## src/rtl/sha512_padder.sv

```systemverilog
// SHA-512 message padder: packs 64-bit beats into padded 1024-bit blocks.
// Optional SHA512_PADDER_ERR_EN adds a sticky err_o for msg_bytes_i > 8.
module sha512_padder #(
    parameter int BlockWidth = 1024,
    parameter int LenWidth   = 128
) (
    input  logic                  clk_i,
    input  logic                  rst_ni,
    input  logic [63:0]           msg_data_i,
    input  logic                  msg_valid_i,
    input  logic                  msg_last_i,
    input  logic [3:0]            msg_bytes_i,
    output logic                  msg_ready_o,
    output logic [BlockWidth-1:0] block_o,
    output logic                  block_valid_o,
    input  logic                  block_ready_i,
    output logic                  block_first_o,
    output logic                  block_last_o,
    output logic                  err_o
);

    localparam logic [1:0] FILL = 2'd0;
    localparam logic [1:0] PAD  = 2'd1;
    localparam logic [1:0] EMIT = 2'd2;

    logic [1:0]          state_q;
    logic [3:0]          cnt_q;
    logic [LenWidth-1:0] bitlen_q;
    logic                marker_pending_q;
    logic                pad_active_q;
    logic                final_blk_q;
    logic                first_flag_q;
    logic [63:0]         buf_q [16];

    logic                accept;
    logic                bytes_err;
    logic [3:0]          nb;
    logic [63:0]         last_word;
    logic [127:0]        len_ext;

    assign accept    = msg_valid_i & msg_ready_o;
    assign bytes_err = msg_bytes_i > 4'd8;
    assign nb        = bytes_err ? 4'd8 : msg_bytes_i;
    assign len_ext   = 128'(bitlen_q);

    assign msg_ready_o   = state_q == FILL;
    assign block_valid_o = state_q == EMIT;
    assign block_first_o = first_flag_q;
    assign block_last_o  = final_blk_q & (state_q == EMIT);

    // Keep the valid bytes of the final beat and place the 0x80 marker after them.
    always_comb begin
        last_word = '0;
        for (int i = 0; i < 8; i++) begin
            if (i < int'(nb))
                last_word[63-8*i -: 8] = msg_data_i[63-8*i -: 8];
            else if (i == int'(nb))
                last_word[63-8*i -: 8] = 8'h80;
        end
    end

    // Flatten the word buffer onto the block bus, word 0 in the top bits.
    always_comb begin
        block_o = '0;
        for (int i = 0; i < 16; i++)
            block_o[BlockWidth-1-64*i -: 64] = buf_q[i];
    end

    // Fill / pad / emit sequencing and block buffer updates.
    always_ff @(posedge clk_i) begin
        if (!rst_ni) begin
            state_q          <= FILL;
            cnt_q            <= '0;
            bitlen_q         <= '0;
            marker_pending_q <= 1'b0;
            pad_active_q     <= 1'b0;
            final_blk_q      <= 1'b0;
            first_flag_q     <= 1'b1;
            for (int i = 0; i < 16; i++)
                buf_q[i] <= '0;
        end else begin
            unique case (state_q)
                FILL: begin
                    if (accept) begin
                        if (!msg_last_i) begin
                            buf_q[cnt_q] <= msg_data_i;
                            bitlen_q     <= bitlen_q + LenWidth'(64);
                            if (cnt_q == 4'd15)
                                state_q <= EMIT;
                            else
                                cnt_q <= cnt_q + 4'd1;
                        end else begin
                            buf_q[cnt_q]     <= last_word;
                            bitlen_q         <= bitlen_q + LenWidth'({nb, 3'b000});
                            marker_pending_q <= nb == 4'd8;
                            pad_active_q     <= 1'b1;
                            if (cnt_q == 4'd15) begin
                                state_q <= EMIT;
                            end else begin
                                cnt_q   <= cnt_q + 4'd1;
                                state_q <= PAD;
                            end
                        end
                    end
                end
                PAD: begin
                    // final_blk_q set at word 14 marks that the length is being placed here.
                    if (marker_pending_q) begin
                        buf_q[cnt_q]     <= 64'h8000_0000_0000_0000;
                        marker_pending_q <= 1'b0;
                    end else if (cnt_q == 4'd14) begin
                        buf_q[cnt_q] <= len_ext[127:64];
                        final_blk_q  <= 1'b1;
                    end else if (cnt_q == 4'd15 && final_blk_q) begin
                        buf_q[cnt_q] <= len_ext[63:0];
                    end else begin
                        buf_q[cnt_q] <= '0;
                    end
                    if (cnt_q == 4'd15)
                        state_q <= EMIT;
                    else
                        cnt_q <= cnt_q + 4'd1;
                end
                EMIT: begin
                    if (block_ready_i) begin
                        cnt_q        <= '0;
                        first_flag_q <= 1'b0;
                        for (int i = 0; i < 16; i++)
                            buf_q[i] <= '0;
                        if (final_blk_q) begin
                            bitlen_q     <= '0;
                            pad_active_q <= 1'b0;
                            final_blk_q  <= 1'b0;
                            first_flag_q <= 1'b1;
                            state_q      <= FILL;
                        end else if (pad_active_q) begin
                            state_q <= PAD;
                        end else begin
                            state_q <= FILL;
                        end
                    end
                end
                default: state_q <= FILL;
            endcase
        end
    end

`ifdef SHA512_PADDER_ERR_EN
    logic err_q;

    // Sticky flag for an out-of-range byte count on a final beat.
    always_ff @(posedge clk_i) begin
        if (!rst_ni)
            err_q <= 1'b0;
        else if (accept && msg_last_i && bytes_err)
            err_q <= 1'b1;
    end

    assign err_o = err_q;
`else
    assign err_o = 1'b0;
`endif

endmodule

```

## config.mk

```make
export PLATFORM = asap7
export DESIGN_NAME = sha512_padder
export DESIGN_NICKNAME = d
export VERILOG_FILES = /design/src/rtl/sha512_padder.sv
export SDC_FILE = /design/constraint.sdc
export NUM_CORES = 2
export LEC_CHECK = 0
export CAP_MARGIN = 20
export CELL_PAD_IN_SITES_DETAIL_PLACEMENT = 0
export CELL_PAD_IN_SITES_GLOBAL_PLACEMENT = 1
export CORE_MARGIN = 0.5
export CORE_UTILIZATION = 40
export CORNER = TC
export DETAILED_ROUTE_END_ITERATION = 12
export DONT_BUFFER_PORTS = 1
export PLACE_DENSITY = 0.74
export SKIP_CTS_REPAIR_TIMING = 1
export SYNTH_ARGS = -nofsm -noshare
export SYNTH_HDL_FRONTEND = slang
export SYNTH_SLANG_ARGS = --single-unit
```

## constraint.sdc

```tcl
# times in ps, capacitances in fF
create_clock -name clk_i -period 540 [get_ports clk_i]
set_clock_uncertainty 10 [all_clocks]
set_input_delay 81 -clock clk_i [delete_from_list [all_inputs] [get_ports clk_i]]
set_output_delay 81 -clock clk_i [all_outputs]
set_load 3 [all_outputs]
```

# Word-level counts from Yosys, hierarchy flattened
# Memory sizes are Yosys's and may differ from the RTL's.
# Index checks and enable logic that the tools add are counted.
[totals]
reg_bits = 138
ram_bits = 1024
out_inout_bits = 1029
wordCells = 183
n_memories = 1
[classes]
add_sub_neg = 3
order_cmp = 9
n_eq_ne = 18
muxes = 107
bitwise_logic = 23
reduce_logical = 15
[memory_table]
columns = ["memory", "words", "word_bits", "rd", "rd_ports_with_merged_regs", "write_ports", "line_no", "source"]
rows = [
  ["buf_q", 16, 64, 16, 0, 16, "33", "logic [63:0] buf_q [16];"],
]
[op_table]
columns = ["operator", "n"]
rows = [
  ["64-bit 2-to-1 mux", 22],
  ["128-bit 2-to-1 mux", 4],
  ["128-bit one-hot mux with 2 select lines", 1],
  ["128-bit by 7-bit adder with 128-bit output", 1],
  ["128-bit by 7-bit adder with 128-bit output, second input constant", 1],
  ["8-bit 2-to-1 mux", 16],
  ["64-bit OR reduction", 1],
  ["1-bit 2-to-1 mux", 49],
  ["1-bit OR", 21],
  ["4-bit 2-to-1 mux", 5],
  ["4-bit equality test, first input constant", 4],
  ["3-bit by 4-bit < comparator with 1-bit output, first input constant", 4],
  ["4-bit equality test, second input constant", 3],
  ["4-bit one-hot mux with 3 select lines", 1],
  ["2-bit 2-to-1 mux", 5],
  ["3-bit by 4-bit equality test with 1-bit output, first input constant", 2],
  ["1-bit by 4-bit < comparator with 1-bit output, first input constant", 2],
  ["2-bit by 4-bit < comparator with 1-bit output, first input constant", 2],
  ["4-bit AND reduction", 2],
  ["2-bit by 1-bit inequality test with 1-bit output, second input constant", 3],
  ["2-bit inequality test, second input constant", 3],
  ["1-bit one-hot mux with 2 select lines", 3],
  ["2-bit one-hot mux with 3 select lines", 1],
  ["3-bit AND reduction", 2],
  ["other kinds (13)", 17],
]

# Depth between registers and ports, before layout
[logic_depth]
ltp_word = 13
depth_mapped = 12
ltp_nobuf = 8

# Worst setup path after synthesis
# Ideal clock, no wire load.
[synth_timing]
path_kind = "input -> register"
start = "input msg_bytes_i[3]"
end = "register bitlen_q[77]"
setup_time_ps = 17.3
t_arrival_ps = 393.1
t_required_ps = 512.7
slack_ps = 119.6
cell_stages = 11
path_cell_list = "BUFx2 > INVx1 > BUFx2 > OA21x2 > AO21x1 > AO21x1 > BUFx2 > BUFx2 > OR4x1 > XOR2x2 > AND2x2"
[synth_via]
elab_chain_len = 6
[synth_rtl]
columns = ["element", "line_no", "source"]
rows = [
  ["start, declared", "12", "input logic [3:0] msg_bytes_i,"],
  ["4-bit > comparator", "42", "assign bytes_err = msg_bytes_i > 4'd8;"],
  ["4-bit 2-to-1 mux (*)", "43", "assign nb = bytes_err ? 4'd8 : msg_bytes_i;"],
  ["128-bit by 7-bit adder with 128-bit output (*)", "94", "bitlen_q <= bitlen_q + LenWidth'({nb, 3'b000});"],
  ["128-bit 2-to-1 mux (*)", "85", "if (!msg_last_i) begin"],
  ["128-bit 2-to-1 mux (*)", "84", "if (accept) begin"],
  ["128-bit one-hot mux with 2 select lines (*)", "82", "unique case (state_q)"],
  ["end signal, assigned", "87", "bitlen_q <= bitlen_q + LenWidth'(64);"],
  ["end signal, assigned", "94", ""],
  ["end, declared", "28", "logic [LenWidth-1:0] bitlen_q;"],
]
# Every way passes the cells marked *; elsewhere a longest branch is shown, timed or not. The select of a mux whose other input is x is not followed.
# A chain may end at the register's enable or synchronous reset.

==> flow_summary.rst <==
.. list-table::
   :header-rows: 1

   * - Metric
     - Value
   * - Outcome
     - finished clean
   * - Skew-Pair Late Insertion Delay
     - between 100 and 150 ps
   * - Gpl congestion
     - between 0.6 and 0.7
   * - Design Power
     - just under 5 mW
   * - Hpwl dp
     - around 18 mm
   * - Post-route minimum period
     - 506.5 ps
   * - Die Y
     - roughly 42 um
   * - Die area
     - around 0.0018 mm^2
   * - Transition time of the tightest slew-check pin
     - 236.8 ps
   * - Drt pass-1 iters
     - 7
   * - Total power divided by cell area
     - around 7000 mW/mm^2
   * - Initial core utilization
     - 0.4015
   * - Share of flip-flops with an asynchronous set or reset
     - 0
   * - Global Route M4 Usage
     - 0.06319
   * - Number of nets with antenna violations after routing
     - 0
   * - Slowest cell on crit path
     - DFFHQNx1
   * - M2 usage
     - 0.3461
   * - Area of all placed cells without fillers
     - between 700 and 800 um^2
   * - Via total after detailed routing
     - 49000
   * - Critical-path maximum fanout
     - 20
   * - Required time of the worst setup path
     - slightly above 600 ps
   * - Cells taking the most area after synthesis
     - DFFHQNx1 (50%), OAI22x1 (16%), INVx1 (7.4%), AO21x1 (4.0%), AND3x1 (4.0%)
   * - Post-route DRC violation count
     - 0
   * - Number of distinct library cell variants in the gate-level netlist after synthesis
     - 43
   * - Fill count
     - between 8000 and 9000
   * - Vias in the first global route
     - roughly 40000
   * - Largest family of logic cells by synthesized area
     - compound AO/OA/AOI/OAI gates
   * - Flop-to-flop setup slack
     - about 34 ps
   * - Total Routed Length
     - roughly 24 mm
   * - Register-to-Register Path Depth
     - 8
   * - Global-route wire length before repair
     - between 30 and 40 mm
   * - Capture endpoint of the worst hold path
     - buf_q[12][54]$_SDFFCE_PN0P_
   * - Main synth FF type
     - DFFHQNx1
   * - Critical register-to-register path startpoint
     - state_q[1]$_SDFFE_PN0P_
   * - Most Used Layer, Global Route
     - M2
   * - Clock tree sinks
     - ~1200
   * - Clk buf depth
     - 3
   * - Initial drt markers
     - ~1400
   * - Startpoint of the lowest-slack hold path
     - msg_data_i[54]
   * - Post-synthesis sequential area ratio
     - 0.4998
   * - Instance area after placement
     - roughly 680 um^2
   * - CTS root buf
     - BUFx8
   * - Part of the cycle the worst path needs
     - 0.9379
   * - Routed len/inst
     - between 4 and 5 um
   * - Boundary Pins
     - 1102
   * - Count of final max-slew check failures
     - 0
   * - Yosys reg bits
     - between 1000 and 1500
   * - Total leakage power
     - around 640 nW
   * - M3 track demand over resource in global routing
     - 0.2976
   * - Total of max-cap violations
     - 0
   * - Final setup violating endpoints
     - 0
   * - P&R area growth vs syn
     - 4.452%
   * - Sequential cell area
     - ~340 um^2
   * - Cell Count, Final, Fillers Out
     - around 5300
   * - Source of the critical timing path
     - state_q[1]$_SDFFE_PN0P_
   * - I/O Buffers
     - 0
   * - Critical path start-end classification
     - register to register
   * - Net count of the mapped netlist
     - approximately 5100
   * - Share of synthesized cell area in and, or, nand and nor gates
     - 0.1172
   * - Final Worst Setup Slack
     - roughly 34 ps
   * - Share of cells above drive strength 1
     - 0.1314
   * - Fmax achieved
     - between 1.5 and 2 GHz
   * - Placement Rows
     - approximately 150
   * - Worst vdd rail ir drop
     - around 2.7 mV
   * - Post-synthesis xor/xnor area fraction
     - 0.008775
   * - Clock transition time at the flip-flop clock pins of the worst setup and hold paths
     - 19 ps
   * - Global Route Usage Sum
     - 0.1514
   * - Cells after Synth
     - roughly 5000
   * - Dominant cell type by area after synthesis
     - DFFHQNx1
   * - Worst Hold Depth
     - 3
   * - Number of clock buffers inserted by TritonCTS
     - 61
   * - Fraction of the mapped netlist area in compound gates
     - 0.2532
   * - Hold violation count in the final report
     - 0
   * - Die width
     - 42.12 um
   * - Adder-cell share of the synthesized area
     - 0.0001940
   * - Min-delay worst type
     - input port to register
   * - RSZ-0062 raised after global routing
     - false
   * - Multi-input logic area
     - between 200 and 300 um^2
   * - Via density
     - 9.305
   * - Largest net degree at the start of global routing
     - 96
   * - Maximum single-stage delay on the critical path
     - between 70 and 80 ps
   * - Final net count
     - around 4900
   * - Level count of the clock H-tree
     - 2
   * - Chain of cells forming the critical path
     - BUFx3 > NAND2x1 > NOR2x1 > NAND2x1 > OAI21x1 > OA21x2 > BUFx3 > OAI22x1
   * - Sum of overflow across all layers after global routing
     - 0
   * - Placed instance count
     - 5133
   * - Mean Syn Cell Area
     - around 0.14 um^2
   * - Yosys top cell area share
     - 0.4998
   * - Netlist area before placement
     - between 600 and 700 um^2
   * - Std-Cell Core Area
     - 0.001684 mm^2
   * - Worst slew slack as a fraction of its limit
     - 0.2600
   * - Post-Place Setup Slack
     - 25.95 ps
   * - Crit path DAT
     - just under 600 ps
   * - Setup crit start kind
     - register
   * - Endpoint class of the critical path
     - register
   * - Synth Warn #
     - 1
   * - Final antenna diode count
     - 0
   * - CTS tree
     - built
   * - Destination of the worst register-to-register timing path
     - buf_q[0][41]$_SDFFCE_PN0P_
==> metrics by stage <==
| step | utilization | hold slack [ps] | TNS [ps] |
|---|---|---|---|
| after floorplan | - | 40.16 | 0 |
| after global placement | 0.4012 | 41.40 | 0 |
| after detailed placement | 0.4012 | 41.83 | 0 |
| after CTS | 0.4185 | -62.71 | -16.93 |
| after global routing | 0.4194 | 0.7416 | 0 |
| final | 0.4194 | 9.416 | 0 |
==> metal layers <==
layer,vias up,routed length (um)
M7,-,5
M2,27280,8358
M1,16190,-
M3,4580,10840
M4,934,3378
M5,20,1116
M6,4,8
==> worst max-delay path, delay by kind of cell (launching register included) <==
| family | cells | cell delay, ps |
|---|---|---|
| DFF | 1 | 78 |
| and+or+nand+nor | 3 | 113 |
| buffers and inverters | 2 | 87 |
| AOI/OAI and AO/OA | 3 | 165 |
==> power by group <==
| group | internal (mW) | switching, mW |
|---|---|---|
| clock | 1.04 | 0.941 |
| sequential | 2.58 | 0.0219 |
| combinational | 0.0804 | 0.283 |
==> layout by cell type, fill, tap and decap left out, types with 5 or more instances in the layout <==
| master | count |
|---|---|
| DFFHQNx1 | 1159 |
| INVx1 | 1145 |
| OAI22x1 | 744 |
| AND3x1 | 312 |
| AO21x1 | 312 |
| OR3x1 | 151 |
| BUFx3 | 142 |
| OR4x1 | 100 |
| OA21x2 | 90 |
| OAI21x1 | 81 |
| NAND2x1 | 69 |
| AND2x2 | 67 |
| OR2x2 | 67 |
| BUFx16f | 56 |
| BUFx6f | 49 |
| AO32x1 | 39 |
| NOR2x1 | 38 |
| OR5x1 | 31 |
| OA211x2 | 26 |
| BUFx2 | 26 |
| XOR2x2 | 23 |
| AOI21x1 | 16 |
| XNOR2x2 | 14 |
| BUFx10 | 13 |
| AND4x1 | 12 |
| INVx3 | 10 |
| AOI211x1 | 9 |
| BUFx24 | 8 |
| BUFx4f | 8 |
| OA22x2 | 7 |
| NOR3x1 | 7 |
| AO31x2 | 5 |
| AO221x1 | 5 |
| BUFx8 | 5 |
==> layout make-up <==
| cell class | instances | area share |
|---|---|---|
| tie cells | 1 | 0.00006192 |
| inverters | 1145 | 0.07090 |
| clock inverters | 19 | 0.004624 |
| repair buffers | 213 | 0.03034 |
| clock buffers | 94 | 0.03674 |
| well taps | 381 | 0.01573 |
| flip-flops and latches | 1159 | 0.4785 |
| multi-input cells | 2254 | 0.3632 |
==> worst max path at each step <==
stage / cells past startpoint / slack [ps] / end
2_1_floorplan: 11 / 120 / bitlen_q[77]$_SDFFE_PN0P_
3_3_place_gp: 7 / 32 / buf_q[6][18]$_SDFFCE_PN0P_
3_5_place_dp: 7 / 26 / buf_q[6][18]$_SDFFCE_PN0P_
4_1_cts: 7 / -2 / buf_q[12][45]$_SDFFCE_PN0P_
5_1_grt: 8 / 20 / buf_q[4][41]$_SDFFCE_PN0P_
6_report: 8 / 34 / buf_q[0][41]$_SDFFCE_PN0P_
==> flip-flops by register name, summed over array words and instances, names as in the netlist <==
signal and flops:
buf_q 1024, final_blk_q 1, state_q 2, block_first_o 1, bitlen_q 125, cnt_q 4, marker_pending_q 1, pad_active_q 1
==> cells by family after synthesis <==
family | count (synthesis)
adders and majority gates | 1
buffers and inverters | 1568
xor gates and xnor gates | 37
AOI/OAI and AO/OA | 1350
and+or+nand+nor | 866
other | 1
DFF | 1159
==> synthesized netlist by cell type (14+ instances only) <==
cell,n
INVx1,1145
AOI21x1,16
OR4x1,100
XNOR2x2,14
OAI21x1,81
BUFx2,368
OAI22x1,744
AO21x1,313
BUFx3,54
AO32x1,39
OR3x1,151
OA211x2,26
OR2x2,67
XOR2x2,23
OA21x2,90
DFFHQNx1,1159
OR5x1,31
NAND2x1,69
AND3x1,312
AND2x2,67
NOR2x1,38
Power figures use the tool's default switching activity.
